File: src/rtl/div_16bit_issue.sv
// ---------------------------------------------------------------------------
// div_16bit_issue
//   Issue/retire stage wrapped around a combinational 16-bit divider.
//   Operand pairs are queued behind a valid/ready handshake. The head entry
//   drives the divider. Quotient and remainder are captured into a registered
//   valid/ready output stage. One divide per cycle is sustained while the
//   consumer keeps out_ready high. Results retire in strict acceptance order.
//
// Parameters
//   DEPTH  operand queue entries (power of 2, >= 2)
//   AW     pointer width, log2(DEPTH)
//
// Ports
//   clk        in   clock, all state changes on the rising edge
//   rst_n      in   synchronous active-low reset
//   in_valid   in   operand pair offered
//   in_ready   out  queue can accept (not full)
//   in_a       in   dividend
//   in_b       in   divisor
//   div_a      out  head dividend to divider (0 when queue empty)
//   div_b      out  head divisor to divider (0 when queue empty)
//   div_q      in   divider quotient (combinational)
//   div_r      in   divider remainder (combinational)
//   out_valid  out  result register holds a valid result
//   out_ready  in   consumer accepts result
//   out_q      out  registered quotient
//   out_r      out  registered remainder
//   level      out  queue occupancy, 0..DEPTH
//   out_dz     out  divide-by-zero flag (only with DIV_ZERO_TRAP_EN)
//
// Build option
//   DIV_ZERO_TRAP_EN  when defined, a pop of an entry with divisor 0 yields
//                     q=0, r=0 and raises out_dz; the divider outputs are
//                     ignored for that entry. When undefined, the divider's
//                     own b==0 result passes through and out_dz is absent.
// ---------------------------------------------------------------------------
module div_16bit_issue #(
  parameter int DEPTH = 4,
  parameter int AW    = 2
) (
  input  logic          clk,
  input  logic          rst_n,
  input  logic          in_valid,
  output logic          in_ready,
  input  logic [15:0]   in_a,
  input  logic [15:0]   in_b,
  output logic [15:0]   div_a,
  output logic [15:0]   div_b,
  input  logic [15:0]   div_q,
  input  logic [15:0]   div_r,
  output logic          out_valid,
  input  logic          out_ready,
  output logic [15:0]   out_q,
  output logic [15:0]   out_r,
  output logic [AW:0]   level
`ifdef DIV_ZERO_TRAP_EN
  ,
  output logic          out_dz
`endif
);

  localparam logic [AW:0] FULL_LEVEL = (AW+1)'(DEPTH);

  logic [15:0]   mem_a [DEPTH];
  logic [15:0]   mem_b [DEPTH];
  logic [AW-1:0] wr_ptr;
  logic [AW-1:0] rd_ptr;
  logic [AW:0]   count;
  logic          empty;
  logic          full;
  logic          push;
  logic          pop;
  logic [15:0]   head_a;
  logic [15:0]   head_b;

  // Full is judged on the registered level only: a pop in the same cycle
  // does not open a slot for the producer until the next cycle.
  always_comb begin
    empty    = (count == '0);
    full     = (count == FULL_LEVEL);
    in_ready = !full;
    push     = in_valid && !full;
    pop      = !empty && (!out_valid || out_ready);
    head_a   = mem_a[rd_ptr];
    head_b   = mem_b[rd_ptr];
    div_a    = empty ? '0 : head_a;
    div_b    = empty ? '0 : head_b;
    level    = count;
  end

  // Queue storage needs no reset; only pointers and level define validity.
  always_ff @(posedge clk) begin
    if (push) begin
      mem_a[wr_ptr] <= in_a;
      mem_b[wr_ptr] <= in_b;
    end
  end

  always_ff @(posedge clk) begin
    if (!rst_n) begin
      wr_ptr <= '0;
      rd_ptr <= '0;
      count  <= '0;
    end else begin
      if (push) wr_ptr <= wr_ptr + AW'(1);
      if (pop)  rd_ptr <= rd_ptr + AW'(1);
      case ({push, pop})
        2'b10:   count <= count + (AW+1)'(1);
        2'b01:   count <= count - (AW+1)'(1);
        default: count <= count;
      endcase
    end
  end

`ifdef DIV_ZERO_TRAP_EN
  always_ff @(posedge clk) begin
    if (!rst_n) begin
      out_valid <= 1'b0;
      out_q     <= '0;
      out_r     <= '0;
      out_dz    <= 1'b0;
    end else if (pop) begin
      out_valid <= 1'b1;
      if (head_b == '0) begin
        out_q  <= '0;
        out_r  <= '0;
        out_dz <= 1'b1;
      end else begin
        out_q  <= div_q;
        out_r  <= div_r;
        out_dz <= 1'b0;
      end
    end else if (out_ready) begin
      out_valid <= 1'b0;
    end
  end
`else
  always_ff @(posedge clk) begin
    if (!rst_n) begin
      out_valid <= 1'b0;
      out_q     <= '0;
      out_r     <= '0;
    end else if (pop) begin
      out_valid <= 1'b1;
      out_q     <= div_q;
      out_r     <= div_r;
    end else if (out_ready) begin
      out_valid <= 1'b0;
    end
  end
`endif

endmodule

File: config.mk
export PLATFORM = ihp-sg13g2
export DESIGN_NAME = div_16bit_issue
export DESIGN_NICKNAME = d
export VERILOG_FILES = /design/src/rtl/div_16bit_issue.sv
export SDC_FILE = /design/constraint.sdc
export NUM_CORES = 1
export LEC_CHECK = 0
export BUFFER_PORTS_ARGS = -buffer_cell sg13g2_buf_2
export CAP_MARGIN = 20
export CORE_ASPECT_RATIO = 0.6
export CORE_MARGIN = 22
export CORE_UTILIZATION = 52
export CTS_CLUSTER_DIAMETER = 80
export CTS_CLUSTER_SIZE = 8
export DETAILED_ROUTE_END_ITERATION = 6
export PLACE_DENSITY = 0.76
export SYNTH_ARGS = -nofsm -noshare
export SYNTH_HDL_FRONTEND = slang
export SYNTH_SLANG_ARGS = --single-unit
File: constraint.sdc
create_clock -name clk -period 2.95 [get_ports clk]
set_input_delay 0.295 -clock clk [delete_from_list [all_inputs] [get_ports clk]]
set_output_delay 0.295 -clock clk [all_outputs]
set_load 0.03 [all_outputs]
======== After elaboration in Yosys (flattened, before gate mapping) ========
Memories as Yosys holds them, arrays and structs flattened. A register that Yosys moved wholly into a read port is not among the register bits.
Cells that the tools add are included.
word-level totals
  bits in registers ....................... 40
  RAM bits ................................ 128
  input bits .............................. 68
  output and inout bits ................... 69
  logic and storage cells ................. 35
  memories ................................ 2
memories
  name   words  bits a word  rd ports  clocked after memory_dff  write ports  line  text
  mem_a  4      16           1         1                         1            64    logic [15:0] mem_a [DEPTH];
  mem_b  4      16           1         1                         1            65    logic [15:0] mem_b [DEPTH];
operators by class
  $add $sub $neg .......................... 4
  equality and inequality tests ........... 3
  mux-type cells .......................... 11
  reduce and logical (&&, ||, !) cells .... 9
operators with widths
  kind                 number
  $mux 16              2
  $mux 2               4
  $pmux 3 s2           1
  $add 2x1->2 const B  2
  $mux 1               4
  $reduce_bool 2->1    2
  $add 3x1->3 const B  1
  $eq 3x3->1 const B   1
  $logic_not 1->1      3
  $logic_not 3->1      1
  $sub 3x1->3 const B  1
  $eq 2x1->1 const B   1
  $eq 2x2->1 const B   1
  $logic_and 1x1->1    2
  $logic_or 1x1->1     1

======== Logic depth before layout (Yosys ltp) ========
Gate-level depths: netlist of run 1.
  word-level depth ........................ 5
  depth in mapped cells ................... 7
  depth with buffers taken out ............ 4

======== Least setup slack after synthesis of run 1 ========
OpenSTA, ideal clock, no wires.
  kind .................................... flip-flop to output port
  start ................................... register (tool-made name)
  end ..................................... output port div_a[0]
  data arrival time ....................... 0.924 ns
  required time ........................... 2.655 ns
  slack ................................... 1.731 ns
  cell stages (with the launch flop) ...... 5
  buffers on the path ..................... 2
  path through ............................ dfrbpq_1 buf_2 buf_2 mux4_1 nor2b_1
RTL lines
  element    line  text
  to (decl)  47    output logic [15:0] div_a,

==> impl_metrics.csv, run 1 <==
group,metric,value,unit
die,dieHeight,172,um
logic_synthesis,synth.avg_cell_area,26.1,um^2
logic_synthesis,synth_seq_cells,170,
route,remaining_drc_errors,0,
sta,setup-violations-final,0,
route,drt-initial-drc-count,234,
power_and_ir_drop,p_per_area,413,nW/um^2
cts,cts_resized,0,
logic_synthesis,synthTopCellsByArea,"dfrbpq_1 (58%), mux2_1 (16%), mux4_1 (8.5%)",
cts,tritoncts,"built",
worst_setup_path,required,2.65,ns
route,vias,5076,
final_layout,instances_no_fill,918,
sta,report.final.slew_viol_count,0,
worst_setup_path,crit_type,"flop to primary output",
route,antenna_left,0,
cts,clockBufferDepth,3,
cts,cts_num_sinks,170,
sta,finClkSkew,0.00592,ns
cts,ctsHoldBuffers,0,
power_and_ir_drop,p_leak,685,nW
final_layout,postLayoutCoreUtil,0.668,
logic_synthesis,netlist.area_leader.share,0.582,
cts,cts_setup_buffers,0,
final_layout,stdcell_area,17800,um^2
cts,htreeDepth,5,
die,num_rows,33,
cts,clock-root-buffer,"buf_8",
logic_synthesis,netlist_instances,549,
placed_design,placedCellCount,859,
final_layout,synthToLayoutAreaGrowth,24.4,%
worst_setup_path,end_kind,"primary output",
route,post_drt_wl_per_cell,28.8,um
final_layout,final_nets,978,
die,design.core.area,26600,um^2
placed_design,post_dp_cell_area,16200,um^2
cts,clk_latency,0.37,ns
grt,grt.overflow.total,0,
run,drv_cap,0,
logic_synthesis,synth_cell_type_count,27,
final_layout,diodes,0,
cts,path_clk_slew,0.03,ns
worst_setup_path,startpoint_type,"flop",
outcome,status,"finished with violations",
cts,cts-buffers-inserted,49,
sta,fin_setup_tns,0,ns
final_layout,drive_gt1_frac,0.207,
sta,finalHoldViolations,0,
route,drt_pass1_iterations,4,
route,drt_wl_total,26500,um
power_and_ir_drop,ir_worst_vdd,9.21,mV
placed_design,numPortBuffers,136,
outcome,violations,"fanout limit",
die,ios,137,
grt,grt_pass1_vias,5730,
sta,holdWs,0.100,ns
grt,grt_pass1_wl,41400,um
sta,relSlewSlack,0.823,
grt,grt_max_degree,17,
grt,grtUsageTotal,0.0816,
sta,fin_crit,2.02,ns
die,die_w,258,um
die,initial_utilization,0.537,
route,routed_via_density,5.53,
die,tap_cells,0,
logic_synthesis,synth-seq-area-share,0.582,
placed_design,hpwl,20700,um
sta,rsz0062_at_grt,"no",
worst_setup_path,cp_max_fo,8,
logic_synthesis,syn_area,14300,um^2
die,die_area,44500,um^2
grt,antenna_found_initial,0,
worst_setup_path,critPathArrivalTime,1.73,ns
sta,drv_fanout,1,
placed_design,place.gp.congestion,0.498,
logic_synthesis,synth_top_cell_by_area,"dfrbpq_1",
sta,period_share,0.685,
logic_synthesis,yosysWarningCount,1,
worst_hold_path,min_path_type,"input port to flop",
sta,fmax,495,MHz
sta,worst_pin_slew,0.445,ns
## report_power, final
part / internal [W] / total, W / switching [W]
clock: 0.00162 / 0.00237 / 0.000748
sequential: 0.00386 / 0.00407 / 0.000208
combinational: 0.000547 / 0.000908 / 0.000361
total: 0.00603 / 0.00734 / 0.00132
## stage by stage
step	total power (W)	worst slack [ns]
floorplan	0.00475	1.73
global placement	0.00496	1.23
finish	0.00734	0.930
global route	0.00759	0.797
detailed placement	0.00500	1.19
CTS	0.00737	0.905
## final cells by class
class | instances | area (um^2)
inverters | 7 | 38.1
clock buffers | 49 | 1500
fillers | 1209 | 8850
tie cells | 170 | 1230
clock inverters | 10 | 54.4
repair buffers | 186 | 1600
multi-input cells | 326 | 5030
flip-flops and latches | 170 | 8330
## Yosys cell counts, drive strengths merged
cell type and count:
a21o 2, a21oi 36, a221oi 2, and3 1
buf 45, dfrbpq 170, inv 7, mux2 128
mux4 32, nand2 36, nand2b 1, nand3 6
nor2 7, nor2b 33, nor3 3, o21ai 35
or3 1, tiehi 1, xnor2 3
## critical path, stage by stage, from the launching register on
cell and delay, ns:
dfrbpq_1 0.33, buf_1 0.28, buf_1 0.32, mux4_1 0.18, nor2b_1 0.12, buf_2 0.13
## layout by cell type (no fill, tap or decap), types with 2 or more instances in the layout
cell type | Yosys | layout
buf_2 | 10 | 136
a221oi_1 | 2 | 2
nor2_1 | 5 | 5
buf_1 | 15 | 50
mux2_1 | 128 | 128
nand2_1 | 36 | 36
nor3_1 | 2 | 2
inv_1 | 7 | 17
buf_8 | 4 | 33
nor2_2 | 2 | 2
a21oi_1 | 35 | 35
mux4_1 | 32 | 32
xnor2_1 | 3 | 3
nand3_1 | 6 | 6
nor2b_1 | 32 | 32
a21o_1 | 2 | 2
dfrbpq_1 | 170 | 170
o21ai_1 | 35 | 35
tiehi | 1 | 170
buf_16 | 12 | 16
## worst paths after layout
kind / from / end / slack [ns] / cells past startpoint
worst max-delay path: flop / div_b[1] / 0.93 / 5
worst min-delay path: div_q[2] / out_q[2] / 0.10 / 3
worst max register to register: level[1] / mem_a[1][10] / 1.23 / 6
worst min register to register: out_q[2] / out_q[2] / 0.31 / 2
## metal layers
metal | vias to the layer above | GRT usage | wire (um)
Metal1 | 2693 | - | -
Metal2 | 2334 | 0.204 | 14400
Metal5 | - | 0 | 0
Metal4 | 0 | 0 | 294
Metal3 | 49 | 0.131 | 11700
## logic make-up (layout without fill, tap and decap cells)
family | after synthesis | count (layout) | synth area share
muxes | 160 | 160 | 0.248
and+or+nand+nor | 88 | 88 | 0.0521
xor gates and xnor gates | 3 | 3 | 0.00304
other | 1 | 170 | 0.000507
AOI/OAI and AO/OA | 75 | 75 | 0.0492
buffers and inverters | 52 | 252 | 0.0653
DFF | 170 | 170 | 0.582
## sequential cells by signal, indices dropped and copies added (netlist names), named ones only
name and count:
mem_b 64, rd_ptr 2, mem_a 64, out_r 16, out_q 16, wr_ptr 2
level 3, out_valid 1
Power figures use the tool's default switching activity.
==> run 2, diff against run 1 <==
--- a/config.mk
+++ b/config.mk
@@ -9,11 +9,11 @@
 export CAP_MARGIN = 20
 export CORE_ASPECT_RATIO = 0.6
 export CORE_MARGIN = 22
-export CORE_UTILIZATION = 52
+export CORE_UTILIZATION = 51
 export CTS_CLUSTER_DIAMETER = 80
 export CTS_CLUSTER_SIZE = 8
 export DETAILED_ROUTE_END_ITERATION = 6
-export PLACE_DENSITY = 0.76
+export PLACE_DENSITY = 0.78
 export SYNTH_ARGS = -nofsm -noshare
 export SYNTH_HDL_FRONTEND = slang
 export SYNTH_SLANG_ARGS = --single-unit
==> constraint.sdc (replaced) <==
create_clock -name clk -period 1.6 [get_ports clk]
set_input_delay 0.16 -clock clk [delete_from_list [all_inputs] [get_ports clk]]
set_output_delay 0.16 -clock clk [all_outputs]
set_load 0.03 [all_outputs]
==> impl_metrics.csv, run 2 (synthesis results as in run 1) <==
group,metric,value,unit
power_and_ir_drop,p_per_area,715,nW/um^2
placed_design,post-place-ws,0.255,ns
sta,report.final.slew_viol_count,0,
final_layout,nFillCells,1224,
final_layout,final_common_cell,"tiehi",
outcome,violations,"fanout limit",
route,post_drt_wl_per_cell,27.0,um
power_and_ir_drop,pwr-share-comb,0.131,
worst_setup_path,crit_end,"div_a[8]",
route,routed_via_density,5.27,
placed_design,place.gp.congestion,0.513,
cts,cts_num_sinks,170,
grt,grt_pass1_wl,41500,um
worst_setup_path,worstPathCellList,"buf_1 -> nor3_2 -> buf_4 -> buf_2 -> nor2b_1 -> buf_2",
placed_design,hpwl,19400,um
worst_setup_path,max_stage_delay,0.21,ns
grt,grt.overflow.total,0,
grt,antenna_found_initial,0,
die,num_rows,34,
sta,period_share,0.953,
final_layout,final_cell_mix,"tiehi (170), dfrbpq_1 (168), buf_2 (149)",
die,die_w,260,um
cts,htreeDepth,5,
worst_setup_path,r2r-start,"out_valid",
sta,fmax,656,MHz
sta,fin_crit,1.53,ns
power_and_ir_drop,p_seq_frac,0.550,
final_layout,synthToLayoutAreaGrowth,33.2,%
route,drt_wl_total,26700,um
worst_setup_path,cp_max_fo,8,
route,drt-initial-drc-count,259,
route,remaining_drc_errors,0,
power_and_ir_drop,intPower,0.0112,W
sta,finalWorstSetupSlack,0.0750,ns
cts,clock-root-buffer,"buf_8",
route,drt-metal2-wl,15000,um
grt,grtUsageTotal,0.0794,
final_layout,final_nets,1050,
power_and_ir_drop,ir_worst_vdd,9.64,mV
final_layout,top_regs,"mem_a (64), mem_b (64)",
final_layout,drive_gt1_frac,0.219,
power_and_ir_drop,clock_power_share,0.320,
cts,clk_latency,0.37,ns
route,wl_metal4,640,um
final_layout,regArea,8330,um^2
final_layout,postLayoutCoreUtil,0.686,
outcome,status,"finished with violations",
worst_setup_path,startpoint_type,"flop",
die,ios,137,
die,design.core.area,27800,um^2
grt,grt_pass1_vias,5806,
final_layout,instances_no_fill,990,
sta,setup-violations-final,0,
power_and_ir_drop,swShare,0.176,
sta,finalHoldViolations,0,
power_and_ir_drop,p_switching,0.00240,W
worst_setup_path,worst_r2r_endpoint,"level[2]",
worst_setup_path,cp-startpoint,"level[0]",
route,drt_pass1_iterations,5,
worst_setup_path,crit_type,"flop to primary output",
final_layout,diodes,0,
route,wl_metal3,11100,um
worst_setup_path,r2r_slack,0.23,ns
worst_setup_path,required,1.44,ns
placed_design,post_dp_cell_area,16400,um^2
sta,rsz0062_at_grt,"yes",
worst_setup_path,cpMostUsedCell,"buf_2",
placed_design,numPortBuffers,136,
worst_setup_path,critPathArrivalTime,1.37,ns
final_layout,stdcell_area,19100,um^2
worst_setup_path,r2r_cells,5,
worst_setup_path,crit_slowest_cell,"dfrbpq_1",
worst_setup_path,end_kind,"primary output",
cts,tritoncts,"built",
die,initial_utilization,0.515,
worst_hold_path,min_path_type,"input port to flop",
sta,relSlewSlack,0.890,
cts,path_clk_slew,0.03,ns
sta,finClkSkew,0.0104,ns
route,antenna_left,0,
final_layout,multi_input_area,5030,um^2
sta,drv_fanout,1,
power_and_ir_drop,p_leak,702,nW
cts,cts-buffers-inserted,49,
placed_design,placedCellCount,866,
die,die_area,45200,um^2
die,dieHeight,174,um
cts,clockBufferDepth,3,
route,vias,5213,
sta,worst_pin_slew,0.277,ns
run,drv_cap,0,
grt,grt_max_degree,17,
die,tap_cells,0,
-- run 2: cell types whose count changed in the layout (fill, tap and decap cells not counted) --
cell           delta
buf_1            -17
buf_2            +13
buf_4             +7
buf_8             +5
dfrbpq_1          -2
dfrbpq_2          +2
dlygate4sd3_1    +64
-- run 2: routing by layer --
layer	track usage	share of wire	up-vias
Metal1	-	-	2836
Metal2	0.204	0.56	2306
Metal3	0.121	0.42	71
Metal4	0.00221	0.024	0
Metal5	0	0	-
-- run 2: worst min path at each step --
| stage | slack, ns | cells past startpoint | endpoint | startpoint |
|---|---|---|---|---|
| 2_1_floorplan | 0.25 | 2 | level[2] | rst_n |
| 3_3_place_gp | 0.29 | 2 | out_r[0] | out_r[0] |
| 3_5_place_dp | 0.30 | 2 | out_q[14] | out_q[14] |
| 4_1_cts | 0.0002 | 2 | mem_a[0][2] | in_a[2] |
| 5_1_grt | 0.002 | 2 | mem_a[0][2] | in_a[2] |
| 6_report | 0.02 | 2 | mem_a[1][2] | in_a[2] |
-- run 2: final cells by class --
type	count	share of cell area
tie cells	170	0.0648
multi-input cells	326	0.264
clock buffers	49	0.0789
repair buffers	258	0.150
flip-flops and latches	170	0.437
clock inverters	10	0.00286
inverters	7	0.00200
-- run 2: power by group through the flow --
stage	sequential (W)	clock (W)	combinational [W]
after floorplan	0.00743	0	0.00132
after global placement	0.00752	0	0.00164
after detailed placement	0.00754	0	0.00167
after CTS	0.00750	0.00441	0.00177
after global routing	0.00758	0.00460	0.00192
final	0.00749	0.00436	0.00178
-- run 2: critical path: cells and delay by family, from the launching register on --
family	cells	cell delay, ns
buffers and inverters	4	0.56
DFF	1	0.21
and+or+nand+nor	2	0.23
-- run 2: through the flow --
stage / TNS (ns) / hold WS (ns) / total power [W]
floorplan: 0 / 0.251 / 0.00876
global placement: 0 / 0.294 / 0.00916
detailed placement: 0 / 0.296 / 0.00921
CTS: 0 / 0.000221 / 0.0137
global route: -0.251 / 0.00167 / 0.0141
finish: 0 / 0.0216 / 0.0136
-- run 2: what timing repair did --
action,CTS,global route
cloned,0,0
hold buffers,59,5
hold endpoints to repair,89,7
gates resized for setup,7,4
setup buffers,1,0
endpoints found under the setup margin,31,29
pin swaps,1,0
==> run 3, diff against run 2 <==
--- a/config.mk
+++ b/config.mk
@@ -9,11 +9,11 @@
 export CAP_MARGIN = 20
 export CORE_ASPECT_RATIO = 0.6
 export CORE_MARGIN = 22
-export CORE_UTILIZATION = 51
+export CORE_UTILIZATION = 50
 export CTS_CLUSTER_DIAMETER = 80
 export CTS_CLUSTER_SIZE = 8
 export DETAILED_ROUTE_END_ITERATION = 6
-export PLACE_DENSITY = 0.78
+export PLACE_DENSITY = 0.74
 export SYNTH_ARGS = -nofsm -noshare
 export SYNTH_HDL_FRONTEND = slang
 export SYNTH_SLANG_ARGS = --single-unit
==> constraint.sdc (replaced) <==
create_clock -name clk -period 2 [get_ports clk]
set_input_delay 0.2 -clock clk [delete_from_list [all_inputs] [get_ports clk]]
set_output_delay 0.2 -clock clk [all_outputs]
set_load 0.03 [all_outputs]
==> impl_metrics.csv, run 3 (synthesis results as in run 1) <==
group,metric,value,unit
die,initial_utilization,0.511,
outcome,violations,"fanout limit",
sta,setup-violations-final,0,
power_and_ir_drop,total_power,0.0108,W
sta,worst_pin_slew,0.327,ns
sta,period_share,0.871,
grt,grt.overflow.total,0,
route,drt_pass1_iterations,4,
route,drt-initial-drc-count,195,
grt,grt_max_degree,17,
sta,relSlewSlack,0.870,
sta,finClkSkew,0.00458,ns
grt,antenna_found_initial,0,
route,drt_wl_total,27000,um
worst_setup_path,cp_max_fo,8,
final_layout,postLayoutCoreUtil,0.648,
route,antenna_left,0,
cts,cts-buffers-inserted,49,
final_layout,final_cell_mix,"dfrbpq_1 (170), tiehi (170), buf_2 (139)",
worst_setup_path,max_stage_delay,0.34,ns
cts,tritoncts,"built",
grt,grt_pass1_wl,42000,um
power_and_ir_drop,p_leak,758,nW
worst_setup_path,startpoint_type,"flop",
placed_design,numPortBuffers,136,
route,post_drt_wl_per_cell,28.7,um
cts,htreeDepth,5,
die,design.core.area,28000,um^2
die,tap_cells,0,
cts,clock-root-buffer,"buf_8",
worst_setup_path,worstPathCellList,"buf_1 -> mux4_1 -> nor2b_1 -> buf_2",
sta,finalWorstSetupSlack,0.258,ns
sta,drv_fanout,1,
die,die_area,45900,um^2
final_layout,final_nets,1002,
sta,rsz0062_at_grt,"no",
placed_design,post-place-ws,0.529,ns
worst_setup_path,crit_type,"flop to primary output",
cts,clockBufferDepth,3,
sta,holdWs,0.0202,ns
die,num_rows,34,
sta,finalHoldViolations,0,
cts,cts_setup_buffers,0,
power_and_ir_drop,p_per_area,598,nW/um^2
final_layout,top_regs,"mem_a (64), mem_b (64)",
route,remaining_drc_errors,0,
grt,grtUsageTotal,0.0791,
cts,clk_latency,0.37,ns
die,dieHeight,175,um
grt,grt_pass1_vias,5845,
route,vias,5194,
route,routed_via_density,5.51,
final_layout,nFillCells,1278,
worst_setup_path,crit_slowest_cell,"buf_1",
outcome,status,"finished with violations",
run,drv_cap,0,
power_and_ir_drop,ir_worst_vdd,7.24,mV
worst_hold_path,min_path_type,"input port to flop",
final_layout,synthToLayoutAreaGrowth,26.8,%
sta,fin_setup_tns,0,ns
worst_setup_path,critPathArrivalTime,1.54,ns
sta,fmax,574,MHz
placed_design,hpwl,20900,um
worst_setup_path,required,1.80,ns
sta,fin_crit,1.74,ns
placed_design,place.gp.congestion,0.520,
die,die_w,262,um
cts,path_clk_slew,0.03,ns
final_layout,diodes,0,
final_layout,drive_gt1_frac,0.205,
die,ios,137,
sta,report.final.slew_viol_count,0,
cts,cts_num_sinks,170,
worst_setup_path,end_kind,"primary output",
-- run 3: changes by cell type in the layout (fill, tap and decap cells not counted), sizes merged --
cell / previous run / this run
buf: 243 / 240
dlygate4sd3: 64 / 19
-- run 3: worst paths after layout --
path	endpoint	cells after the start	startpoint	slack [ns]
hold reg to reg	out_r[13]	2	out_r[13]	0.31
setup reg to reg	out_q[6]	8	level[0]	0.53
hold / removal	out_r[5]	3	div_r[5]	0.02
setup / recovery	div_a[13]	4	flop	0.26
-- run 3: worst max-delay path: cells and delay by family, from the launching register on --
family / cells / cell delay (ns)
buffers and inverters: 2 / 0.46
DFF: 1 / 0.33
muxes: 1 / 0.31
and+or+nand+nor: 1 / 0.08
-- run 3: stage by stage --
step | instances | instance area (um^2)
2_1_floorplan | 718 | 15500
3_3_place_gp | 864 | 16300
3_5_place_dp | 864 | 16300
4_1_cts | 942 | 18100
5_1_grt | 942 | 18100
6_report | 942 | 18100
-- run 3: repair_timing --
item,CTS,global route
hold endpoints to repair,19,0
setup endpoints to repair,0,0
hold buffers,19,0
resized for setup,0,0
-- run 3: power by group --
part	internal [W]	switching (W)
logic	0.000828	0.000531
clock network	0.00238	0.00110
registers	0.00570	0.000305
total	0.00891	0.00194
-- run 3: metal layers --
metal | share of wire | up-vias | wire length [um] | global-route usage
Metal4 | 0.010 | 0 | 273 | 0
Metal1 | - | 2736 | - | -
Metal2 | 0.56 | 2400 | 15200 | 0.200
Metal3 | 0.43 | 58 | 11500 | 0.125
Metal5 | 0 | - | 0 | 0
-- run 3: area by class of cell --
type | count | area (um^2) | share of cell area
flip-flops and latches | 170 | 8330 | 0.459
clock buffers | 49 | 1500 | 0.0829
multi-input cells | 326 | 5030 | 0.278
tie cells | 170 | 1230 | 0.0680
clock inverters | 10 | 54.4 | 0.00300
repair buffers | 210 | 1950 | 0.107
inverters | 7 | 38.1 | 0.00210
